[src/rtl/pulse_cdc_toggle_tx_pkg.sv]
// Shared types and defaults for the toggle-based pulse CDC sender.
//   state_e        : sender FSM states
//   DEF_NUM_STAGES : default ack synchronizer depth
//   DEF_CNT_WIDTH  : default pending-event counter width
package pulse_cdc_pkg;

  typedef enum logic {
    IDLE     = 1'b0,
    WAIT_ACK = 1'b1
  } state_e;

  localparam int DEF_NUM_STAGES = 2;
  localparam int DEF_CNT_WIDTH  = 4;

endpackage

[src/rtl/pulse_cdc_toggle_tx_if.sv]
// Handshake bundle between the event source / destination loopback and the
// pulse CDC sender.
//   pulse_in     : source-domain event strobe (one event per high cycle)
//   ack_toggle   : destination's registered copy of the received toggle (async)
//   clr_overflow : synchronous clear of the sticky overflow flag
//   toggle_out   : toggle level sent to the destination synchronizer
//   busy         : a crossing is awaiting acknowledge
//   pending      : queued, not-yet-launched events
//   overflow     : sticky flag, an event was dropped
interface pulse_cdc_toggle_tx_if
  import pulse_cdc_pkg::*;
#(
  parameter int CNT_WIDTH = DEF_CNT_WIDTH
);

  logic                 pulse_in;
  logic                 ack_toggle;
  logic                 clr_overflow;
  logic                 toggle_out;
  logic                 busy;
  logic [CNT_WIDTH-1:0] pending;
  logic                 overflow;

  modport master (
    output pulse_in, ack_toggle, clr_overflow,
    input  toggle_out, busy, pending, overflow
  );

  modport slave (
    input  pulse_in, ack_toggle, clr_overflow,
    output toggle_out, busy, pending, overflow
  );

endinterface

[src/rtl/pulse_cdc_toggle_tx_sync.sv]
// cdc_bit_sync: multi-flop level synchronizer with async active-high reset.
//   clk  : destination clock of the synchronizer
//   rst  : asynchronous active-high reset, clears every stage
//   d_i  : asynchronous input level
//   q_o  : synchronized level (last stage)
// NUM_STAGES must be at least 2.
module cdc_bit_sync
  import pulse_cdc_pkg::*;
#(
  parameter int NUM_STAGES = DEF_NUM_STAGES
) (
  input  logic clk,
  input  logic rst,
  input  logic d_i,
  output logic q_o
);

  // Synchronizer chain must survive optimization and stay as discrete flops.
  (* keep = "true", dont_touch = "true", preserve = "true", async_reg = "true" *)
  logic [NUM_STAGES-1:0] sync_q;

  always_ff @(posedge clk or posedge rst) begin
    if (rst) begin
      sync_q <= '0;
    end else begin
      sync_q <= {sync_q[NUM_STAGES-2:0], d_i};
    end
  end

  assign q_o = sync_q[NUM_STAGES-1];

endmodule

[src/rtl/pulse_cdc_toggle_tx.sv]
// Source-domain sender for single-event clock-domain crossing. Each pulse_in
// high cycle is one event; events are launched one at a time as flips of
// toggle_out, and the next flip waits until the synchronized ack level matches.
// Events arriving during a crossing are queued in a saturating counter.
//   clk   : source-domain clock
//   reset : asynchronous active-high reset
//   bus   : handshake bundle (slave side), see pulse_cdc_toggle_tx_if
module pulse_cdc_toggle_tx
  import pulse_cdc_pkg::*;
#(
  parameter int NUM_STAGES = DEF_NUM_STAGES,
  parameter int CNT_WIDTH  = DEF_CNT_WIDTH
) (
  input  logic                   clk,
  input  logic                   reset,
  pulse_cdc_toggle_tx_if.slave   bus
);

  state_e               state_q;
  logic                 toggle_q;
  logic [CNT_WIDTH-1:0] pending_q, pending_d;
  logic                 overflow_q, overflow_d;
  logic                 ack_s;
  logic                 launch;
  logic [CNT_WIDTH:0]   pend_sum;

  cdc_bit_sync #(.NUM_STAGES(NUM_STAGES)) u_ack_sync (
    .clk (clk),
    .rst (reset),
    .d_i (bus.ack_toggle),
    .q_o (ack_s)
  );

  assign launch = (state_q == IDLE) && ((pending_q != '0) || bus.pulse_in);

  // Never underflows: launch implies pending!=0 or pulse_in. The carry bit
  // is set only when pending is full, a pulse arrives and nothing launches.
  assign pend_sum = {1'b0, pending_q}
                  + {{CNT_WIDTH{1'b0}}, bus.pulse_in}
                  - {{CNT_WIDTH{1'b0}}, launch};

  always_comb begin
    if (pend_sum[CNT_WIDTH]) begin
      pending_d  = pending_q;
      overflow_d = 1'b1;
    end else begin
      pending_d  = pend_sum[CNT_WIDTH-1:0];
      overflow_d = overflow_q & ~bus.clr_overflow;
    end
  end

  // Returning to IDLE never launches in the same cycle, so crossings are
  // always separated by at least one IDLE cycle.
  always_ff @(posedge clk or posedge reset) begin
    if (reset) begin
      state_q  <= IDLE;
      toggle_q <= 1'b0;
    end else begin
      case (state_q)
        IDLE: begin
          if (launch) begin
            toggle_q <= ~toggle_q;
            state_q  <= WAIT_ACK;
          end
        end
        WAIT_ACK: begin
          if (ack_s == toggle_q) begin
            state_q <= IDLE;
          end
        end
        default: state_q <= IDLE;
      endcase
    end
  end

  always_ff @(posedge clk or posedge reset) begin
    if (reset) begin
      pending_q  <= '0;
      overflow_q <= 1'b0;
    end else begin
      pending_q  <= pending_d;
      overflow_q <= overflow_d;
    end
  end

  assign bus.toggle_out = toggle_q;
  assign bus.busy       = (state_q == WAIT_ACK);
  assign bus.pending    = pending_q;
  assign bus.overflow   = overflow_q;

endmodule
[src/flat_wrapper.sv]
// flat-port wrapper written by rule: the top's interface ports become plain ports
module pulse_cdc_toggle_tx_flat import pulse_cdc_pkg::*;
#(
  parameter int NUM_STAGES = DEF_NUM_STAGES,
  parameter int CNT_WIDTH  = DEF_CNT_WIDTH
)
  (clk, reset, bus_pulse_in, bus_ack_toggle, bus_clr_overflow, bus_toggle_out, bus_busy, bus_pending, bus_overflow);
  pulse_cdc_toggle_tx_if #(.CNT_WIDTH(CNT_WIDTH)) bus_i ();
  input  logic clk;
  input  logic reset;
  input wire logic [$bits(bus_i.pulse_in)-1:0] bus_pulse_in;
  input wire logic [$bits(bus_i.ack_toggle)-1:0] bus_ack_toggle;
  input wire logic [$bits(bus_i.clr_overflow)-1:0] bus_clr_overflow;
  output wire logic [$bits(bus_i.toggle_out)-1:0] bus_toggle_out;
  output wire logic [$bits(bus_i.busy)-1:0] bus_busy;
  output wire logic [$bits(bus_i.pending)-1:0] bus_pending;
  output wire logic [$bits(bus_i.overflow)-1:0] bus_overflow;
  assign bus_i.pulse_in = bus_pulse_in;
  assign bus_i.ack_toggle = bus_ack_toggle;
  assign bus_i.clr_overflow = bus_clr_overflow;
  assign bus_toggle_out = bus_i.toggle_out;
  assign bus_busy = bus_i.busy;
  assign bus_pending = bus_i.pending;
  assign bus_overflow = bus_i.overflow;
  pulse_cdc_toggle_tx #(.NUM_STAGES(NUM_STAGES), .CNT_WIDTH(CNT_WIDTH)) u_core (.clk(clk), .reset(reset), .bus(bus_i));
endmodule
[config.mk]
export PLATFORM = ihp-sg13g2
export DESIGN_NAME = pulse_cdc_toggle_tx_flat
export DESIGN_NICKNAME = d
export VERILOG_FILES = /design/src/rtl/pulse_cdc_toggle_tx_pkg.sv /design/src/rtl/pulse_cdc_toggle_tx_if.sv /design/src/rtl/pulse_cdc_toggle_tx_sync.sv /design/src/rtl/pulse_cdc_toggle_tx.sv /design/src/flat_wrapper.sv
export SDC_FILE = /design/constraint.sdc
export NUM_CORES = 1
export LEC_CHECK = 0
export BUFFER_PORTS_ARGS = -buffer_cell sg13g2_buf_2
export CORE_AREA = 22 22 85 88
export DETAILED_ROUTE_END_ITERATION = 6
export DIE_AREA = 0 0 107 110
export GPL_TIMING_DRIVEN = 0
export SLEW_MARGIN = 40
export SYNTH_ARGS = -nofsm -noshare
export SYNTH_HDL_FRONTEND = slang
export SYNTH_SLANG_ARGS = --single-unit
[constraint.sdc]
create_clock -name clk -period 0.95 [get_ports clk]
set_clock_uncertainty 0.2 [all_clocks]
set_input_delay 0.1425 -clock clk [delete_from_list [all_inputs] [get_ports clk]]
set_output_delay 0.1425 -clock clk [all_outputs]
set_load 0.05 [all_outputs]
==> summary.md, run 1 <==
| Metric | Value |
|---|---|
| Worst Hold Path Cells | `0` |
| WL/cell | `~22 um` |
| Die Footprint | `roughly 0.012 sq mm` |
| TritonCTS buffer count | `3` |
| Worst Setup Path Type | `reg2reg` |
| Min Hold Slack | `around 2.6 ps` |
| Cell variety after synth | `22` |
| Share of layout cells above drive strength 1 | `0.3827` |
| Vias/cell | `just under 6` |
| Final non-filler cell area | `0.001199 sq mm` |
| Switching part of the total | `0.3461` |
| Initial DRT Pass Iterations | `4` |
| WP data arrival | `between 800 and 900 ps` |
| Ports | `12` |
| Die span in x | `about 110 um` |
| Syn avg cell area | `roughly 18 sq um` |
| Final Cycle Share | `1.092` |
| Finished Core Util | `0.2968` |
| Initial core utilization | `0.2048` |
| Warnings, synthesis | `5` |
| Antenna fix cells | `0` |
| Tmin final | `between 1000 and 1500 ps` |
| # rows | `17` |
| Clock slew at reported path FFs | `roughly 60 ps` |
| Failing checks | `setup timing` |
| Synth Instances | `47` |
| Sequential fraction of the synthesis area | `0.5329` |
| CTS tree | `built` |
| Outcome | `finished with violations` |
| RSZ-0062 raised after global routing | `true` |
| Clock Power Share | `0.085` |
| Crit start category | `flip-flop` |
| Max-fanout violation count | `0` |
| Final critical-path setup slack | `-87.81 ps` |
| DP Cell Count | `61` |
| Pwr per Cell Area | `1436 mW/mm^2` |
| Launching point of the worst reg2reg path | `u_core.bus.pending[0]$_DFFE_PP0N_` |
| Vias | `between 400 and 500` |
| FF-to-FF path depth | `5` |
| CTS Sinks | `9` |
| CTS H-tree lvls | `1` |
| ANT nets after route | `0` |
| Nets@finish | `87` |
| Final Max Tran Viols | `0` |
| Most frequent cells in the layout | `buf_2 (15), buf_1 (12), inv_1 (5), a21oi_1 (5), dfrbpq_2 (5)` |
| Area Overhead vs Synth | `44.96%` |
| Cell Area, Placed | `967.1 sq um` |
| DP HPWL | `1.189 mm` |
| Flop and latch count out of synthesis | `9` |
| Clock buffer depth | `2` |
| Syn nets | `52` |
| Comb pwr share | `0.472` |
| Slew @ Worst Pin | `about 210 ps` |
| Setup WS pre-CTS | `-219.2 ps` |
| Total chip power | `1.722 mW` |
| GRT overflow | `0` |
| Relative slew margins | `0.9148` |
| Port Buf Inserts | `11` |
| Largest net degree at the start of global routing | `9` |
| Worst-path maximum fanout | `4` |
| Number of fill cells | `281` |
| Nature of the critical path endpoint | `flip-flop` |
| Reg2Reg Setup Slack | `-90 ps` |
| Most common cell after layout, fill and taps aside | `buf_2` |
| Global-route wire length before repair | `approximately 2.8 mm` |
| Register share of total power | `0.443` |
| Initial antenna violation count | `0` |
| Tapcells | `0` |
| Gr usage total | `0.02228` |
| Setup tns final | `-520.2 ps` |
| Worst hold start | `u_core.u_ack_sync.sync_q[0]$_DFF_PP0_` |
| Max rail drop VDD | `around 0.0060 V` |
| Clk root buf | `buf_2` |
| Hold Path End | `u_core.u_ack_sync.sync_q[1]$_DFF_PP0_` |
| Setup violators final | `8` |
| Pleak | `183.5 nW` |
| Height of the chip | `about 110 um` |
| DRC viols | `0` |
| Iter 0 DRT Violations | `42` |
| Fin. Hold Viols | `0` |
| Max-cap violations | `0` |
| Internal power | `around 1.1 mW` |
| Layout Cells excl Fill | `just over 80` |
| Number of global-route vias before repair | `around 470` |
| Worst R2R End | `u_core.bus.pending[0]$_DFFE_PP0N_` |
| WL final | `around 1.8 mm` |
| FMAX | `between 0.9 and 1 GHz` |
| CORE AREA | `between 0.004 and 0.005 sq mm` |
| Worst hold path class | `reg2reg` |
| Critical Path RT | `790 ps` |
| Final GP Congestion | `around 0.47` |
| Net switching power | `approximately 0.60 mW` |
| Clock Latency Late Sink | `approximately 160 ps` |
| Mapped Area | `approximately 830 sq um` |
## cell type report
class	count	area, sq um	area share
Clock buffer	3	27.22	0.02269
Clock inverter	1	5.443	0.004539
Inverter	4	21.77	0.01815
Multi-Input combinational cell	33	364.7	0.3041
Sequential cell	9	450.0	0.3752
Timing Repair Buffer	31	330.2	0.2753
## timing repair
item                       in CTS  in global routing
hold buffers                    3                  0
resized for setup              13                  1
gates cloned                    0                  0
setup buffers                  11                  3
setup endpoints to repair       8                  8
hold endpoints to repair        3                  0
pin swaps                       8                  5
## metal layers
metal / wire length, um / part of all wire / global-route usage
Metal2: 967 / 0.54 / 0.05596
Metal4: 57 / 0.032 / 0
Metal5: 0 / 0 / 0
Metal3: 765 / 0.43 / 0.03535
## power groups by stage
stage / Clock, mW / Combinational (mW) / Sequential [mW]
after floorplan: 0 / 0.280 / 0.921
after global placement: 0 / 0.569 / 0.771
after detailed placement: 0 / 0.614 / 0.757
after CTS: 0.150 / 0.780 / 0.762
after global routing: 0.164 / 0.879 / 0.773
final: 0.147 / 0.812 / 0.763
## worst max-delay path, cell delays in order, from the launching register on
cell and delay [ps]:
dfrbpq_2 200, buf_8 80, or2_1 140, nand2b_1 120, o21ai_1 110, a22oi_1 80
## cell usage after synthesis
| library cell | instances | share of area |
|---|---|---|
| inv_1 | 4 | 0.026 |
| nand3b_1 | 1 | 0.015 |
| nor3_1 | 2 | 0.022 |
| xnor2_1 | 1 | 0.018 |
| a21oi_1 | 6 | 0.066 |
| a21oi_2 | 1 | 0.018 |
| nand2_1 | 1 | 0.0088 |
| nand3_1 | 3 | 0.033 |
| dfrbpq_1 | 9 | 0.53 |
| nand4_1 | 2 | 0.026 |
| buf_8 | 1 | 0.029 |
| nand2b_1 | 1 | 0.011 |
| xor2_1 | 1 | 0.018 |
| nor2b_1 | 1 | 0.011 |
| o21ai_1 | 3 | 0.033 |
| or2_1 | 2 | 0.022 |
| a22oi_1 | 1 | 0.013 |
| nor4_1 | 1 | 0.013 |
| a21o_1 | 2 | 0.031 |
| and4_2 | 1 | 0.020 |
| or2_2 | 2 | 0.026 |
| nor2_1 | 1 | 0.0088 |
## cells by family after synthesis
logic type	synth area share
xor+xnor	0.03509
compound gates	0.1600
buf+inv	0.05483
flops	0.5329
simple gates	0.2171
## sequential cells by signal, indices dropped and copies added (netlist names)
| register | cells |
|---|---|
| u_core.u_ack_sync.sync_q | 2 |
| u_core.bus.overflow | 1 |
| u_core.bus.busy | 1 |
| u_core.bus.pending | 4 |
| u_core.bus.toggle_out | 1 |
## worst max-delay path by stage
| stage | slack, ps | start | depth (start not counted) | endpoint |
|---|---|---|---|---|
| 2_1_floorplan | -130 | u_core.bus.busy$_DFF_PP0_ | 5 | u_core.bus.pending[1]$_DFFE_PP0N_ |
| 3_3_place_gp | -70 | u_core.bus.busy$_DFF_PP0_ | 5 | u_core.bus.pending[1]$_DFFE_PP0N_ |
| 3_5_place_dp | -220 | u_core.bus.busy$_DFF_PP0_ | 6 | u_core.bus.pending[1]$_DFFE_PP0N_ |
| 4_1_cts | -90 | u_core.bus.busy$_DFF_PP0_ | 5 | u_core.bus.pending[1]$_DFFE_PP0N_ |
| 5_1_grt | -140 | u_core.bus.pending[0]$_DFFE_PP0N_ | 5 | u_core.bus.pending[0]$_DFFE_PP0N_ |
| 6_report | -90 | u_core.bus.pending[0]$_DFFE_PP0N_ | 5 | u_core.bus.pending[0]$_DFFE_PP0N_ |
Power figures use the tool's default switching activity.
==> run 2: changes to the inputs <==
--- a/config.mk
+++ b/config.mk
@@ -5,11 +5,12 @@
 export SDC_FILE = /design/constraint.sdc
 export NUM_CORES = 1
 export LEC_CHECK = 0
-export BUFFER_PORTS_ARGS = -buffer_cell sg13g2_buf_2
 export CORE_AREA = 22 22 85 88
 export DETAILED_ROUTE_END_ITERATION = 6
 export DIE_AREA = 0 0 107 110
+export DONT_BUFFER_PORTS = 1
 export GPL_TIMING_DRIVEN = 0
+export HOLD_SLACK_MARGIN = 0.12
 export SLEW_MARGIN = 40
 export SYNTH_ARGS = -nofsm -noshare
 export SYNTH_HDL_FRONTEND = slang
==> run 2 against run 1 <==
Wire length is 1.6% lower. Sequential share of layout area up 2.9 points. The flow finishes with violations (hold timing, setup timing). Combinational power fell by 31%.
==> summary.md, run 2 (synthesis gave the netlist of run 1 again) <==
| Metric | Value |
|---|---|
| Slew @ Worst Pin | `274.5 ps (+60.88 ps)` |
| Die span in x | `107 um (unchanged)` |
| Iter 0 DRT Violations | `15 (-64%)` |
| Final Max Tran Viols | `0 (unchanged)` |
| Initial DRT Pass Iterations | `4 (unchanged)` |
| Wire length on Metal4 | `100 um (+75%)` |
| Clock Latency Late Sink | `160 ps (about the same)` |
| Hold-fix buffers, CTS | `4 (+1)` |
| CORE AREA | `0.004041 sq mm (unchanged)` |
| Most frequent cell on the critical path | `buf_8` |
| Vias/cell | `6.358 (+8.9%)` |
| Clk root buf | `buf_2` |
| Tmin final | `1207 ps (+169.6 ps)` |
| Nature of the critical path endpoint | `flip-flop` |
| Fin. Hold Viols | `3 (+3)` |
| Most common cell after layout, fill and taps aside | `buf_1` |
| Share of layout cells above drive strength 1 | `0.3284 (-0.05436)` |
| Pleak | `189.7 nW (+3.3%)` |
| Clock Power Share | `0.091 (+0.006)` |
| Final non-filler cell area | `0.001112 sq mm (-7.3%)` |
| WP data arrival | `1040 ps (+170 ps)` |
| CP Buf/Inv Count | `3 (+2)` |
| Global-route wire length before repair | `2.541 mm (-10%)` |
| Max rail drop VDD | `0.004540 V (-24%)` |
| DP HPWL | `1.170 mm (-1.6%)` |
| Nets@finish | `73 (-16%)` |
| Worst Setup Path Type | `reg2reg` |
| Net switching power | `0.5743 mW (-3.6%)` |
| Min Hold Slack | `-40.00 ps (-42.60 ps)` |
| Failing checks | `hold timing, setup timing` |
| WL/cell | `26.28 um (+19%)` |
| Worst-path maximum fanout | `2 (-2)` |
| Gr usage total | `0.02067 (-0.001617)` |
| Crit start category | `flip-flop` |
| Finished Core Util | `0.2753 (-0.02155)` |
| WL final | `1.761 mm (-1.6%)` |
| Crit path max-delay family | `flip-flops` |
| Pwr per Cell Area | `1490 mW/mm^2 (+3.8%)` |
| Height of the chip | `110 um (unchanged)` |
| Setup violators final | `7 (-1)` |
| Max reg flops | `4 (unchanged)` |
| Comb pwr share | `0.336 (-0.136)` |
| CTS tree | `built` |
| Outcome | `finished with violations` |
| TritonCTS buffer count | `3 (unchanged)` |
| Max-fanout violation count | `0 (unchanged)` |
| Final critical-path setup slack | `-257.4 ps (-169.6 ps)` |
| CTS Sinks | `9 (unchanged)` |
| Ports | `12 (unchanged)` |
| Area Overhead vs Synth | `34.43%` |
| CP cell instances | `buf_8 -> buf_1 -> buf_8 -> and4_2 -> nand3_1 -> o21ai_1` |
| Initial core utilization | `0.2048 (unchanged)` |
| Critical Path RT | `780 ps (about the same)` |
| Metal3 WL | `785 um (+2.6%)` |
| Die Footprint | `0.01177 sq mm (unchanged)` |
| Register share of total power | `0.573 (+0.130)` |
| Clock slew at reported path FFs | `60 ps (about the same)` |
| DRT Metal2 WL | `875 um (-9.5%)` |
| Clock buffer depth | `2 (unchanged)` |
| Max incr delay on CP | `280 ps (+80 ps)` |
| DRC viols | `0 (unchanged)` |
| Max-cap violations | `0 (unchanged)` |
| CTS H-tree lvls | `1 (unchanged)` |
| FMAX | `0.8283 GHz (-14%)` |
| Antenna fix cells | `0 (unchanged)` |
| RSZ-0062 raised after global routing | `true` |
| Worst hold path class | `in2reg` |
| Most frequent cells in the layout | `buf_1 (9), inv_1 (5), dfrbpq_2 (5)` |
| ANT nets after route | `0 (unchanged)` |
| Largest net degree at the start of global routing | `9 (unchanged)` |
| # rows | `17 (unchanged)` |
| Tapcells | `0 (unchanged)` |
| Total chip power | `1.658 mW (-3.8%)` |
| Internal power | `1.083 mW (-3.8%)` |
| Final GP Congestion | `0.4756 (+0.17%)` |
| GRT overflow | `0 (unchanged)` |
| Number of global-route vias before repair | `370 (-22%)` |
| Vias | `426 (-9.9%)` |
| Port Buf Inserts | `0 (-11)` |
| Slowest stage cell, crit path | `dfrbpq_2` |
| Switching part of the total | `0.3465 (+0.0003700)` |
| Cell Area, Placed | `860.0 sq um (-11%)` |
| Final Cycle Share | `1.271 (+0.1785)` |
| Initial antenna violation count | `0 (unchanged)` |
| Relative slew margins | `0.8905 (-0.02428)` |
==> run 2: power groups by stage <==
stage	logic [mW]	registers, mW	clock network, mW
floorplan	0.280	0.921	0
global placement	0.312	0.963	0
detailed placement	0.327	0.966	0
CTS	0.471	0.957	0.158
global route	0.607	0.972	0.171
finish	0.557	0.950	0.151
==> run 2: stage by stage <==
step                      worst slack [ps]  hold WS [ps]  setup TNS [ps]  std cells
final                               -257.4        -40.00           -1438         67
after global routing                -299.2        -35.74           -1791         67
after CTS                           -249.4        -67.58           -1323         63
after detailed placement            -321.9        -24.78           -1600         49
after global placement              -175.8        -24.64          -990.6         47
after floorplan                     -130.8        -25.27          -643.5         47
==> run 2: path summary, 6_finish.rpt <==
kind	from	to	slack, ps	cells past startpoint
worst max register to register	u_core.bus.busy$_DFF_PP0_	u_core.bus.overflow$_DFF_PP0_	-260	6
min in group asynchronous	reset	u_core.bus.pending[1]$_DFFE_PP0N_	190	2
worst min-delay path	bus_pulse_in	u_core.bus.toggle_out$_DFFE_PP0P_	-40	3
max in group asynchronous	reset	u_core.u_ack_sync.sync_q[1]$_DFF_PP0_	250	2
worst min register to register	u_core.u_ack_sync.sync_q[1]$_DFF_PP0_	u_core.bus.busy$_DFF_PP0_	150	2
worst max-delay path	u_core.bus.busy$_DFF_PP0_	u_core.bus.overflow$_DFF_PP0_	-260	6
==> run 2: routing by layer <==
layer | global-route usage | share of wire
Metal5 | 0 | 0
Metal3 | 0.03217 | 0.45
Metal2 | 0.05270 | 0.50
Metal4 | 0 | 0.057
==> run 2: cell type report <==
class / count / area (sq um)
clock inverter: 1 / 5.443
sequential: 9 / 450.0
multi-input combinational: 33 / 375.6
inverter: 4 / 21.77
timing repair buffer: 16 / 208.7
fill: 275 / 2928
clock buffer: 3 / 27.22
buffer: 1 / 23.59
==> run 2: worst reg2reg max path, stage by stage, from the launching register on <==
cell and delay, ps:
dfrbpq_2 280, buf_8 120, buf_1 80, buf_8 80
and4_2 180, nand3_1 90, o21ai_1 60
==> run 2: timing repair <==
item | CTS | global route
setup endpoints to repair | 7 | 7
resized for setup | 5 | 7
endpoints found under the hold margin | 10 | 7
pin swaps | 6 | 4
setup buffers | 6 | 4
==> run 3: changes to the inputs <==
--- a/config.mk
+++ b/config.mk
@@ -11,7 +11,9 @@
 export DONT_BUFFER_PORTS = 1
 export GPL_TIMING_DRIVEN = 0
 export HOLD_SLACK_MARGIN = 0.12
+export MAX_ROUTING_LAYER = Metal4
 export SLEW_MARGIN = 40
 export SYNTH_ARGS = -nofsm -noshare
 export SYNTH_HDL_FRONTEND = slang
+export SYNTH_HIERARCHICAL = 1
 export SYNTH_SLANG_ARGS = --single-unit
==> run 3 against run 2 <==
The run ends with setup timing unresolved. Power is 29% higher. Count of clock-buffer cells in the layout is the same. Critical endpoint is now u_core/bus.pending[0]$_DFFE_PP0N_. Sequential share of layout area decreased by 6.8 points. Synthesized area up 15%. Cell area increased by 20%. Non-clock buffer count rose by 4. Maximum frequency increased by 3.8%.
==> summary.md, run 3 <==
| Metric | Value |
|---|---|
| FF-to-FF path depth | `6 (unchanged)` |
| Hold Path End | `u_core/bus.toggle_out$_DFFE_PP0P_` |
| Warnings, synthesis | `9 (+4)` |
| Slew @ Worst Pin | `272.5 ps (-1.992 ps)` |
| Nets@finish | `81 (+11%)` |
| Syn avg cell area | `17.35 sq um (-1.4%)` |
| FMAX | `0.8598 GHz (+3.8%)` |
| Largest net degree at the start of global routing | `9 (unchanged)` |
| Die span in x | `107 um (unchanged)` |
| Mapped Area | `954.4 sq um (+15%)` |
| Setup tns final | `-1145 ps (+292.8 ps)` |
| Register share of total power | `0.467 (-0.106)` |
| Number of global-route vias before repair | `460 (+24%)` |
| CTS tree | `built` |
| Setup WS pre-CTS | `-279.7 ps (+42.17 ps)` |
| Final Max Tran Viols | `0 (unchanged)` |
| Worst R2R End | `u_core/bus.pending[0]$_DFFE_PP0N_` |
| Launching point of the worst reg2reg path | `u_core/bus.pending[2]$_DFFE_PP0N_` |
| Most frequent cell on the critical path | `o21ai_1` |
| Final Cycle Share | `1.224 (-0.04670)` |
| Comb pwr share | `0.463 (+0.127)` |
| Switching part of the total | `0.3511 (+0.004589)` |
| WP data arrival | `980 ps (-60 ps)` |
| Worst Hold Path Cells | `4 (+1)` |
| Failing checks | `setup timing` |
| Pwr per Cell Area | `1604 mW/mm^2 (+7.6%)` |
| DRC viols | `0 (unchanged)` |
| Max rail drop VDD | `0.004275 V (-5.8%)` |
| TritonCTS buffer count | `3 (unchanged)` |
| Vias/cell | `6.213 (-2.3%)` |
| Die Footprint | `0.01177 sq mm (unchanged)` |
| Worst Setup Path Type | `reg2reg` |
| CTS Sinks | `9 (unchanged)` |
| # rows | `17 (unchanged)` |
| Vias | `466 (+9.4%)` |
| CP cell instances | `buf_8 -> buf_16 -> inv_4 -> o21ai_1 -> o21ai_1 -> a221oi_1` |
| Syn nets | `60 (+15%)` |
| Gr usage total | `0.03509 (+0.01443)` |
| Port Buf Inserts | `0 (unchanged)` |
| Final GP Congestion | `0.5840 (+23%)` |
| Worst-path maximum fanout | `5 (+3)` |
| Reg2Reg Setup Slack | `-210 ps (+40 ps)` |
| Area Overhead vs Synth | `39.92%` |
| Final critical-path setup slack | `-213.0 ps (+44.37 ps)` |
| Nature of the critical path endpoint | `flip-flop` |
| Share of layout cells above drive strength 1 | `0.3333 (+0.004975)` |
| Iter 0 DRT Violations | `61 (+46)` |
| Global-route wire length before repair | `3.081 mm (+21%)` |
| Relative slew margins | `0.8913 (about the same)` |
| Setup violators final | `7 (unchanged)` |
| Clk root buf | `buf_2` |
| Synth Instances | `55 (+17%)` |
| CORE AREA | `0.004041 sq mm (unchanged)` |
| WL/cell | `26.20 um (-0.32%)` |
| Clock buffer depth | `2 (unchanged)` |
| Total chip power | `2.142 mW (+29%)` |
| Hold-fix buffers, CTS | `4 (unchanged)` |
| Antenna fix cells | `0 (unchanged)` |
| Ports | `12 (unchanged)` |
| Slowest stage cell, crit path | `dfrbpq_2` |
| Finished Core Util | `0.3305 (+0.05523)` |
| Initial core utilization | `0.2362 (+0.03143)` |
| Worst hold path class | `in2reg` |
| Tmin final | `1163 ps (-44.37 ps)` |
| Initial antenna violation count | `0 (unchanged)` |
| Clock slew at reported path FFs | `60 ps (about the same)` |
| ANT nets after route | `0 (unchanged)` |
| Internal power | `1.390 mW (+28%)` |
| Most common cell after layout, fill and taps aside | `buf_1` |
| Max incr delay on CP | `280 ps (about the same)` |
| WL final | `1.965 mm (+12%)` |
| GRT overflow | `0 (unchanged)` |
| Worst hold start | `bus_pulse_in` |
| DP HPWL | `1.400 mm (+20%)` |
| Pleak | `180.4 nW (-4.9%)` |
| Max reg flops | `4 (unchanged)` |
| Net switching power | `0.7520 mW (+31%)` |
| Fin. Hold Viols | `0 (-3)` |
| RSZ-0062 raised after global routing | `true` |
| Max-fanout violation count | `0 (unchanged)` |
| Clock Power Share | `0.070 (-0.021)` |
| CTS H-tree lvls | `1 (unchanged)` |
| Initial DRT Pass Iterations | `4 (unchanged)` |
| Clock Latency Late Sink | `160 ps (about the same)` |
| Most frequent cells in the layout | `buf_1 (8), o21ai_1 (5), dfrbpq_2 (5)` |
| Max-cap violations | `0 (unchanged)` |
| Crit start category | `flip-flop` |
| Outcome | `finished with violations` |
| Height of the chip | `110 um (unchanged)` |
| Critical Path RT | `770 ps (about the same)` |
| Tapcells | `0 (unchanged)` |
-- run 3: final cells by class --
| type | instances | area (sq um) |
|---|---|---|
| Inverter | 5 | 36.29 |
| Multi-Input combinational cell | 36 | 402.8 |
| Fill cell | 265 | 2705 |
| Clock inverter | 1 | 5.443 |
| Sequential cell | 9 | 450.0 |
| Timing Repair Buffer | 16 | 274.0 |
| Clock buffer | 3 | 27.22 |
| Buffer | 5 | 139.7 |
-- run 3: timing repair --
action | in CTS | in global routing
setup buffers | 7 | 0
setup endpoints to repair | 7 | 7
resized for setup | 18 | 0
endpoints found under the hold margin | 14 | 2
pin swaps | 7 | 3
-- run 3: how the worst max path moves through the flow --
stage                     depth (start not counted)                         startpoint                           endpoint
after floorplan                                   4  u_core/bus.pending[2]$_DFFE_PP0N_  u_core/bus.toggle_out$_DFFE_PP0P_
after global placement                            5  u_core/bus.pending[2]$_DFFE_PP0N_  u_core/bus.pending[0]$_DFFE_PP0N_
after detailed placement                          6  u_core/bus.pending[2]$_DFFE_PP0N_  u_core/bus.pending[0]$_DFFE_PP0N_
after CTS                                         6  u_core/bus.pending[2]$_DFFE_PP0N_  u_core/bus.pending[0]$_DFFE_PP0N_
after global routing                              7  u_core/bus.pending[2]$_DFFE_PP0N_  u_core/bus.pending[1]$_DFFE_PP0N_
final                                             6  u_core/bus.pending[2]$_DFFE_PP0N_  u_core/bus.pending[0]$_DFFE_PP0N_
-- run 3: worst max-delay path: cells and delay by family, from the launching register on --
kind            cells  cell delay [ps]
buf+inv             3              210
compound gates      3              340
flops               1              280
-- run 3: per-layer routing --
metal / routed length (um) / part of all wire / vias to the layer above / global-route usage
Metal3: 813 / 0.41 / 19 / 0.03917
Metal5: 0 / 0 / - / -
Metal2: 1039 / 0.53 / 207 / 0.06495
Metal1: - / - / 240 / -
Metal4: 112 / 0.057 / 0 / 0
-- run 3: through the flow --
step           instances  area [sq um]  hold WS, ps
2_1_floorplan         55          1009       -25.27
3_3_place_gp          55          1009       -24.82
3_5_place_dp          60          1045       -25.00
4_1_cts               75          1335        51.19
5_1_grt               75          1335        47.39
6_report              75          1335        53.10
-- run 3: power by group through the flow --
stage / combinational (mW) / clock, mW / sequential (mW)
after global placement: 0.574 / 0 / 1.01
after CTS: 0.984 / 0.160 / 1.01
after global routing: 1.06 / 0.179 / 1.02
after detailed placement: 0.626 / 0 / 1.02
final: 0.992 / 0.150 / 1.00
after floorplan: 0.514 / 0 / 0.977
